===== src/rtl/vertical_draw.sv =====
// Vertical timing stage fed by horizontal_draw line_end pulses.
// Decodes region from line count against per-frame shadow config.
module vertical_draw #(
  parameter int WIDTH = 12,
  parameter bit VSYNC_ACTIVE_HIGH = 1'b1
) (
  input  logic             clock_50,
  input  logic             reset,
  input  logic             enable,
  input  logic             line_end,
  input  logic             h_output_flag,
  input  logic [WIDTH-1:0] v_back_porch,
  input  logic [WIDTH-1:0] v_active_lines,
  input  logic [WIDTH-1:0] v_front_porch,
  input  logic [WIDTH-1:0] v_sync_length,
  input  logic [WIDTH-1:0] v_total_lines,
  output logic [WIDTH-1:0] line_count,
  output logic             v_active_flag,
  output logic             v_sync,
  output logic             frame_start,
  output logic             pixel_enable
);

  typedef enum logic [1:0] {
    VBP,
    VACTIVE,
    VFP,
    VSLEN
  } state_t;

  localparam int BW = WIDTH + 2;

  state_t           state;
  state_t           nxt_state;
  logic [WIDTH-1:0] nxt_line;
  logic [WIDTH-1:0] bp_q;
  logic [WIDTH-1:0] act_q;
  logic [WIDTH-1:0] fp_q;
  logic [WIDTH-1:0] tot_q;
  logic [WIDTH:0]   inc;
  logic             advance;
  logic             wrap;

  // Sync length is implied: sync fills whatever the other regions leave.
  logic unused_sync;
  assign unused_sync = ^v_sync_length;

  function automatic state_t decode(
    logic [WIDTH-1:0] line,
    logic [WIDTH-1:0] bp,
    logic [WIDTH-1:0] act,
    logic [WIDTH-1:0] fp
  );
    logic [BW-1:0] b1, b2, b3, l;
    b1 = BW'(bp);
    b2 = b1 + BW'(act);
    b3 = b2 + BW'(fp);
    l  = BW'(line);
    if (l < b1)      decode = VBP;
    else if (l < b2) decode = VACTIVE;
    else if (l < b3) decode = VFP;
    else             decode = VSLEN;
  endfunction

  assign advance = enable & line_end;
  assign inc     = {1'b0, line_count} + 1'b1;
  // Totals of 0 or 1 wrap on every line.
  assign wrap    = inc >= {1'b0, tot_q};

  // Next line and region; wrap decodes against the freshly loaded config.
  always_comb begin
    nxt_line  = line_count;
    nxt_state = state;
    if (advance) begin
      if (wrap) begin
        nxt_line  = '0;
        nxt_state = decode('0, v_back_porch,
                           v_active_lines, v_front_porch);
      end else begin
        nxt_line  = inc[WIDTH-1:0];
        nxt_state = decode(inc[WIDTH-1:0], bp_q, act_q, fp_q);
      end
    end else if (enable) begin
      nxt_state = decode(line_count, bp_q, act_q, fp_q);
    end
  end

  // Line counter, region, shadow config and registered outputs.
  always_ff @(posedge clock_50) begin
    if (reset) begin
      line_count    <= '0;
      state         <= decode('0, v_back_porch,
                              v_active_lines, v_front_porch);
      bp_q          <= v_back_porch;
      act_q         <= v_active_lines;
      fp_q          <= v_front_porch;
      tot_q         <= v_total_lines;
      v_active_flag <= 1'b0;
      v_sync        <= ~VSYNC_ACTIVE_HIGH;
      frame_start   <= 1'b0;
      pixel_enable  <= 1'b0;
    end else begin
      frame_start   <= advance & wrap;
      pixel_enable  <= v_active_flag & h_output_flag & enable;
      line_count    <= nxt_line;
      state         <= nxt_state;
      v_active_flag <= nxt_state == VACTIVE;
      v_sync        <= (nxt_state == VSLEN) ?
                       VSYNC_ACTIVE_HIGH : ~VSYNC_ACTIVE_HIGH;
      if (advance & wrap) begin
        bp_q  <= v_back_porch;
        act_q <= v_active_lines;
        fp_q  <= v_front_porch;
        tot_q <= v_total_lines;
      end
    end
  end

endmodule


===== config.mk =====
export PLATFORM = ihp-sg13g2
export DESIGN_NAME = vertical_draw
export DESIGN_NICKNAME = d
export VERILOG_FILES = /design/src/rtl/vertical_draw.sv
export SDC_FILE = /design/constraint.sdc
export NUM_CORES = 1
export LEC_CHECK = 0
export BUFFER_PORTS_ARGS = -buffer_cell sg13g2_buf_1
export CAP_MARGIN = 25
export CELL_PAD_IN_SITES_DETAIL_PLACEMENT = 1
export CELL_PAD_IN_SITES_GLOBAL_PLACEMENT = 2
export CORE_MARGIN = 22
export CORE_UTILIZATION = 38
export DETAILED_ROUTE_END_ITERATION = 12
export HOLD_SLACK_MARGIN = 0.12
export PLACE_DENSITY_LB_ADDON = 0.1
export SETUP_SLACK_MARGIN = 0.3
export SYNTH_ARGS = -nofsm -noshare
export SYNTH_HDL_FRONTEND = slang
export SYNTH_SLANG_ARGS = --single-unit

===== constraint.sdc =====
create_clock -name clock_50 -period 4.2 [get_ports clock_50]
set_clock_uncertainty 0.1 [all_clocks]
set_input_delay 1.26 -clock clock_50 [delete_from_list [all_inputs] [get_ports clock_50]]
set_output_delay 1.26 -clock clock_50 [all_outputs]
set_load 0.05 [all_outputs]

==> impl_metrics.yaml, run 1 <==
clock_network:
  clkTransAtPathRegs_ps: 30
  clockBufferDepth: 2
  cts-root-buf: "buf_8"
  cts_buffers: 17
  cts_sinks: 66
  cts_tree: "built"
  insertion_delay_ps: 300
  htreeDepth: 4
grt:
  grt_pass1_wl_um: 48600
  grt_pass1_vias: 7345
  antenna_found_initial: 0
  groute.usage.overall_pct: 8.25
  grt_max_degree: 17
  globalRouteOverflowTotal: 0
timing:
  clock.fmax_mhz: 280
  drv_slew: 0
  finalHoldViolCount: 0
  setup_viol: 0
  worst_pin_slew_ps: 459
  setup_tns_ps: 0
  drv_fanout: 1
  rsz0062_at_grt: "false"
  relSlewSlack_pct: 81.7
  period_share_pct: 85.0
  setup_slack_ps: 632
  period_minus_slack_ps: 3570
critical_path:
  worst_setup_path_end_kind: "flop"
  path_cells: "buf_1 > a22oi_1 > o21ai_1 > buf_2 > buf_8 > a21oi_1 > o21ai_1 > a221oi_1 > or3_1 > buf_1 > nand3_1 > a221oi_1 > a22oi_1 > xor2_1 > a21oi_1 > a21oi_2 > nor4_1 > nor4_2 > o21ai_1 > and3_1"
  cp.arrival_ps: 3650
  r2r_cells: 20
  reg2reg_to: "v_active_flag$_SDFF_PP0_"
  crit_top_cell: "o21ai_1"
  cp_max_fo: 6
  critical-path-slowest-cell: "a221oi_1"
  cp-start-kind: "flop"
  crit_path_max_incr_delay_ps: 240
  path_class: "reg2reg"
  r2r-start: "bp_q[1]$_DFFE_PP_"
  rrSetupSlack_ps: 630
  cp-startpoint: "bp_q[1]$_DFFE_PP_"
  critPathRequiredTime_ps: 4280
pwr:
  leakagePower_nw: 1100
  power_frac_comb_pct: 31.4
  p_clk_share_pct: 32.5
  powerDensity_nw_per_um2: 189
  seqPwrFrac_pct: 36.1
  intPower_w: 0.00178
  p_switching_w: 0.000813
  ir_drop_uv: 5570
  p_sw_share_pct: 31.3
drt:
  drtPass1Iterations: 4
  drc_errors: 0
  drt_iter0_drc: 245
  final_antenna_net_count: 0
  vias: 6800
  wl_per_cell_um: 28.4
  drt-total-wl_um: 30900
  viasPerCell: 6.26
synthesis:
  synth_area_per_cell_sq_um: 13.0
  yosysWarnings: 1
  netlist_area_sq_um: 12400
  ys_types: 40
  synth_seq_cells: 66
  syn_inst: 953
  seq_area_frac_synth_pct: 26.1
final_layout:
  antenna_cells: 0
  fin_util_pct: 42.9
  area_growth_pct: 10.9
  finalNetCount: 1140
  drive_gt1_share_pct: 3.59
hold_path:
  holdPathStages: 1
  hold_path.class: "reg2reg"
  min_to: "pixel_enable$_SDFF_PP0_"
  min_from: "v_active_flag$_SDFF_PP0_"
floorplanning:
  core-area_sq_um: 32000
  tap_cells: 0
  pin_count: 81
  fp.dieArea_sq_um: 50400
  start_util_pct: 38.7
  die_h_um: 224
  num_rows: 47
  fp.dieW_um: 224
job:
  drv_cap: 0
placement:
  hpwl_um: 25300
  portBuffers: 68
  dpl_worst_slack_ps: 529
  gp_congestion: 0.517
status:
  violations: "fanout limit"
  status: "finished with violations"
## how the worst max path moves through the flow
stage	end	slack, ps	cells after the start
2_1_floorplan	v_active_flag$_SDFF_PP0_	1220	19
3_3_place_gp	v_active_flag$_SDFF_PP0_	540	18
3_5_place_dp	v_active_flag$_SDFF_PP0_	530	18
4_1_cts	v_active_flag$_SDFF_PP0_	470	18
5_1_grt	v_active_flag$_SDFF_PP0_	290	20
6_report	v_active_flag$_SDFF_PP0_	630	20
## through the flow
stage                     hold WS, ps  std cells  area, sq um  total power (W)
after floorplan                   199       1018        12800          0.00161
after global placement            195       1048        12800          0.00174
after detailed placement          196       1048        12800          0.00174
after CTS                         206       1079        13600          0.00260
after global routing              221       1087        13700          0.00276
final                             205       1087        13700          0.00260
## placed cells by master (no fill, tap or decap), drive strengths merged, types with 13 or more instances in the layout
cell type	n
xor2	13
dfrbpq	66
nand2b	22
nand4	31
o21ai	85
nand3	46
nor3	31
a22oi	35
mux2	57
or3	16
a21o	21
a21oi	60
nand2	76
nor2	97
and2	17
a221oi	31
tiehi	66
nor4	34
xnor2	38
buf	150
inv	52
## power groups by stage
stage	Sequential, W	Clock [W]	Combinational, W
after floorplan	0.000917	0	0.000689
after global placement	0.000944	0	0.000794
after detailed placement	0.000946	0	0.000796
after CTS	0.000939	0.000864	0.000802
after global routing	0.000945	0.000893	0.000918
final	0.000937	0.000845	0.000817
## final cells by class
class / count / area, sq um
Sequential cell: 66 / 3230
Clock buffer: 17 / 749
Timing Repair Buffer: 133 / 996
Tie cell: 66 / 479
Multi-Input combinational cell: 753 / 7980
Clock inverter: 14 / 76.2
Fill cell: 2387 / 18300
Inverter: 38 / 210
## sequential cells by signal (all words and copies together), names as in the netlist
register       count
act_q             12
bp_q              12
fp_q              12
frame_start        1
line_count        12
pixel_enable       1
state              2
tot_q             12
v_active_flag      1
v_sync             1
## synth_stat cells
cell type,n,area [sq um]
a21o_1,21,267
a21oi_1,59,535
a21oi_2,1,14.5
a221oi_1,31,450
a22oi_1,35,380
and2_1,17,154
and3_1,9,114
and3_2,1,12.7
and4_1,7,102
buf_1,60,435
buf_16,1,45.4
buf_2,18,163
buf_4,7,102
buf_8,9,212
dfrbpq_1,66,3230
inv_1,36,196
inv_2,2,14.5
mux2_1,55,998
mux2_2,2,39.9
nand2_1,75,544
nand2_2,1,10.9
nand2b_1,22,200
nand3_1,46,417
nand3b_1,5,63.5
nand4_1,31,337
nor2_1,94,682
nor2_2,3,32.7
nor2b_1,9,81.6
nor3_1,30,272
nor3_2,1,16.3
nor4_1,31,337
nor4_2,3,65.3
o21ai_1,85,771
or2_1,10,90.7
or3_1,15,191
or3_2,1,14.5
or4_1,2,29.0
tiehi,1,7.26
xnor2_1,38,552
xor2_1,13,189
## timing repair
action | CTS | global route
setup buffers | 0 | 8
hold buffers | 0 | 0
gates resized for setup | 0 | 2
endpoints found under the setup margin | 0 | 3
## critical path, delay by kind of cell, from the launching register on
family,cells,cell delay [ps]
xor+xnor,1,180
simple gates,5,800
flops,1,220
buf+inv,4,480
compound gates,10,1660
## routing by layer
layer / routed length (um) / up-vias / share of wire, % / track usage, %
Metal4: 388 / 2 / 1.3 / 0.139
Metal5: 5 / - / 0.016 / 0
Metal3: 15100 / 65 / 49 / 14.3
Metal2: 15400 / 3089 / 50 / 19.0
Metal1: - / 3644 / - / -
## cell families (layout without fill, tap and decap cells)
group	Yosys count	after routing	share of synthesized area, %
xor+xnor	51	51	5.98
other cells	1	66	0.0587
compound gates	232	232	19.5
simple gates	413	413	30.5
flops	66	66	26.1
mux	57	57	8.39
buf+inv	133	202	9.44
No activity file was read; power rests on OpenSTA's default activity.
==> run 2, diff against run 1 <==
- clock period: 4.2 -> 3.55 ns (I/O delays scaled with it)
==> impl_metrics.yaml, run 2 (synthesis results as in run 1) <==
status:
  status: "finished with violations"
  violations: "fanout limit"
critical_path:
  path_class: "reg2reg"
  cp.arrival_ps: 3180
  rrSetupSlack_ps: 450
  reg2reg_to: "state[0]$_DFF_P_"
  critPathRequiredTime_ps: 3630
  cp-start-kind: "flop"
  r2r-start: "bp_q[4]$_DFFE_PP_"
  cp_max_fo: 7
  r2r_cells: 19
  worst_setup_path_end_kind: "flop"
pwr:
  leakagePower_nw: 1050
  powerDensity_nw_per_um2: 225
  total_power_w: 0.00325
  ir_drop_uv: 22200
drt:
  drt_iter0_drc: 292
  wl_per_cell_um: 28.0
  drc_errors: 0
  wirelength_metal2_um: 16300
  viasPerCell: 6.16
  drtPass1Iterations: 4
  drt-total-wl_um: 32400
  final_antenna_net_count: 0
  vias: 7134
  route.metal3.wl_um: 15500
  metal4_wirelength_um: 559
final_layout:
  num-fill-cells: 2380
  finalNetCount: 1211
  final_cell_mix: "175 x buf_1, 91 x nor2_1, 85 x o21ai_1"
  final_common_cell: "buf_1"
  drive_gt1_share_pct: 8.38
  area_growth_pct: 16.8
  antenna_cells: 0
  fin_util_pct: 45.2
  fin_area_sq_um: 14500
floorplanning:
  tap_cells: 0
  die_h_um: 224
  core-area_sq_um: 32000
  start_util_pct: 38.7
  fp.dieW_um: 224
  pin_count: 81
  num_rows: 47
  fp.dieArea_sq_um: 50400
placement:
  hpwl_um: 25800
  dpl_worst_slack_ps: 158
  gp_congestion: 0.513
  place_area_sq_um: 12900
  portBuffers: 68
clock_network:
  clkTransAtPathRegs_ps: 30
  cts_tree: "built"
  cts_buffers: 17
  cts-root-buf: "buf_8"
  clockBufferDepth: 2
  cts_sinks: 66
  insertion_delay_ps: 310
  cts-hold-fix-buffers: 0
  htreeDepth: 4
grt:
  grt_pass1_vias: 7475
  grt_max_degree: 17
  antenna_found_initial: 0
  grt_pass1_wl_um: 49700
  globalRouteOverflowTotal: 0
  groute.usage.overall_pct: 8.49
timing:
  clock.fmax_mhz: 322
  setup_tns_ps: 0
  worst_pin_slew_ps: 367
  drv_fanout: 1
  rsz0062_at_grt: "true"
  period_share_pct: 87.4
  period_minus_slack_ps: 3100
  setup_slack_ps: 447
  finalHoldViolCount: 0
  relSlewSlack_pct: 85.4
  drv_slew: 0
  setup_viol: 0
hold_path:
  holdPathStages: 1
  min_to: "pixel_enable$_SDFF_PP0_"
  hold_path.class: "reg2reg"
  min_from: "v_active_flag$_SDFF_PP0_"
job:
  drv_cap: 0
==> run 2: critical path, stage by stage, from the launching register on <==
cell and delay, ps:
dfrbpq_1 270, nor2_1 130, nor4_2 150, nand3_1 190, buf_1 120, nand2_2 50
xor2_1 190, buf_1 120, nor2_2 40, or3_1 150, or4_1 310, a22oi_1 140
xor2_1 190, buf_2 120, nand2_2 80, o21ai_1 120, o21ai_1 90, nor4_2 140
o21ai_1 140, mux2_1 140
==> run 2: worst max-delay path by stage <==
stage	startpoint	end	slack, ps	depth (start not counted)
finish	bp_q[4]$_DFFE_PP_	state[0]$_DFF_P_	450	19
floorplan	act_q[0]$_DFFE_PP_	v_active_flag$_SDFF_PP0_	570	19
CTS	act_q[5]$_DFFE_PP_	v_active_flag$_SDFF_PP0_	290	16
detailed placement	bp_q[1]$_DFFE_PP_	v_active_flag$_SDFF_PP0_	160	17
global placement	act_q[1]$_DFFE_PP_	v_active_flag$_SDFF_PP0_	230	16
global route	act_q[5]$_DFFE_PP_	state[0]$_DFF_P_	220	21
==> run 2: cell type report <==
class / instances / area, sq um / area share [%]
Clock buffer: 17 / 749 / 5.19
Clock inverter: 14 / 76.2 / 0.527
Inverter: 38 / 210 / 1.46
Multi-Input combinational cell: 753 / 8110 / 56.1
Sequential cell: 66 / 3250 / 22.5
Tie cell: 66 / 479 / 3.31
Timing Repair Buffer: 204 / 1570 / 10.9
==> run 2: timing repair <==
action	in CTS	in global routing
endpoints found under the setup margin	3	50
pin swaps	12	46
setup buffers	10	50
gates resized for setup	5	47
==> run 2: layer usage <==
layer / track usage [%] / vias up / share of wire, %
Metal5: 0 / - / 0
Metal4: 0 / 0 / 1.7
Metal3: 14.8 / 90 / 48
Metal2: 19.6 / 3253 / 50
Metal1: - / 3791 / -
==> run 2: power breakdown <==
part           total [W]  switching [W]  internal, W
Clock            0.00101       0.000322     0.000687
Sequential       0.00111      0.0000510      0.00106
Combinational    0.00113       0.000658     0.000468
==> run 2: per-stage QoR <==
step | hold WS, ps | cells
floorplan | 199 | 1018
global route | 211 | 1158
finish | 195 | 1158
global placement | 195 | 1067
detailed placement | 188 | 1067
CTS | 199 | 1108
==> run 3, diff against run 2 <==
- CORE_UTILIZATION: 38 -> 39
- CTS_BUF_LIST: default -> sg13g2_buf_2
==> impl_metrics.yaml, run 3 (synthesis results as in run 1) <==
floorplanning:
  num_rows: 46
  start_util_pct: 40.1
  pin_count: 81
  fp.dieArea_sq_um: 49300
  core-area_sq_um: 30900
  fp.dieW_um: 222
  tap_cells: 0
  die_h_um: 222
drt:
  viasPerCell: 6.15
  drt-total-wl_um: 32300
  vias: 7131
  drc_errors: 0
  drtPass1Iterations: 4
  final_antenna_net_count: 0
  drt_iter0_drc: 325
  wl_per_cell_um: 27.8
timing:
  worst_pin_slew_ps: 372
  drv_slew: 0
  period_minus_slack_ps: 3170
  finalHoldViolCount: 0
  rsz0062_at_grt: "true"
  period_share_pct: 89.3
  setup_viol: 0
  relSlewSlack_pct: 85.2
  setup_tns_ps: 0
  clock.fmax_mhz: 315
  drv_fanout: 1
final_layout:
  finalNetCount: 1213
  area_growth_pct: 11.9
  drive_gt1_share_pct: 7.76
  final_cell_mix: "181 x buf_1, 91 x nor2_1, 85 x o21ai_1"
  antenna_cells: 0
  fin_util_pct: 44.8
  instances_no_fill: 1160
  final_common_cell: "buf_1"
placement:
  hpwl_um: 25600
  portBuffers: 68
  gp_congestion: 0.495
  placed_cells: 1074
clock_network:
  cts-root-buf: "buf_2"
  insertion_delay_ps: 390
  cts-hold-fix-buffers: 0
  cts_buffers: 17
  cts_sinks: 66
  htreeDepth: 4
  cts_tree: "built"
  clockBufferDepth: 2
  clkTransAtPathRegs_ps: 70
pwr:
  ir_drop_uv: 3080
  powerDensity_nw_per_um2: 185
  leakagePower_nw: 1000
status:
  status: "finished with violations"
  violations: "fanout limit"
grt:
  globalRouteOverflowTotal: 0
  grt_max_degree: 17
  groute.usage.overall_pct: 8.85
  grt_pass1_vias: 7533
  antenna_found_initial: 0
  grt_pass1_wl_um: 50000
critical_path:
  critPathRequiredTime_ps: 3700
  cp_max_fo: 8
  crit_top_cell: "o21ai_1"
  path_class: "reg2reg"
  cp.arrival_ps: 3320
  cp-start-kind: "flop"
  worst_setup_path_end_kind: "flop"
  critical-path-slowest-cell: "dfrbpq_1"
  crit_path_max_incr_delay_ps: 270
  path_cells: "nand2_1 > nor4_2 > a21o_2 > o21ai_1 > buf_1 > a21o_1 > o21ai_1 > a221oi_1 > nor4_2 > a21oi_2 > nor3_1 > a221oi_1 > buf_2 > buf_1 > o21ai_1 > o21ai_1 > nor4_2 > o21ai_1 > mux2_1"
job:
  drv_cap: 0
hold_path:
  hold_path.class: "reg2reg"
==> run 3: path summary, 6_finish.rpt <==
path / startpoint / end / slack, ps / cells past startpoint
setup / recovery: act_q[3]$_DFFE_PP_ / state[0]$_DFF_P_ / 380 / 19
hold / removal: v_active_flag$_SDFF_PP0_ / pixel_enable$_SDFF_PP0_ / 200 / 1
setup reg to reg: act_q[3]$_DFFE_PP_ / state[0]$_DFF_P_ / 380 / 19
hold reg to reg: v_active_flag$_SDFF_PP0_ / pixel_enable$_SDFF_PP0_ / 200 / 1
==> run 3: layer usage <==
layer   track usage (%)  wire, um  up-vias
Metal4                0       518        0
Metal5                0         0        -
Metal1                -         -     3787
Metal2             21.0     16300     3243
Metal3             15.0     15500      101
==> run 3: area by class of cell <==
cell class                 instances  area, sq um
inverter                          38          210
multi-input combinational        753         8100
tie                               66          479
sequential                        66         3250
fill                            2351        17000
clock buffer                      17          154
clock inverter                    14         76.2
timing repair buffer             206         1570
==> run 3: where the power goes <==
group	total [W]	switching (W)	internal [W]
registers	0.00110	0.0000503	0.00105
clock network	0.000340	0.000234	0.000106
logic	0.00112	0.000659	0.000459
total	0.00256	0.000943	0.00161
==> run 3: what timing repair did <==
item,CTS,global route
setup buffers,15,40
resized for setup,5,39
endpoints found under the setup margin,9,18
pin swaps,9,41
==> run 3: critical path: cells and delay by family, from the launching register on <==
family,cells,cell delay (ps)
multiplexers,1,130
flip-flops,1,270
AO/OA/AOI/OAI,10,1310
buffers and inverters,3,290
AND/OR/NAND/NOR,5,930
==> run 3: metrics by stage <==
step / total power, W / worst slack, ps / hold slack [ps] / area, sq um
6_report: 0.00256 / 378 / 204 / 13800
5_1_grt: 0.00273 / 174 / 241 / 13800
4_1_cts: 0.00247 / 271 / 213 / 13400
3_5_place_dp: 0.00210 / 134 / 193 / 13000
3_3_place_gp: 0.00209 / 187 / 194 / 13000
2_1_floorplan: 0.00190 / 569 / 199 / 12800
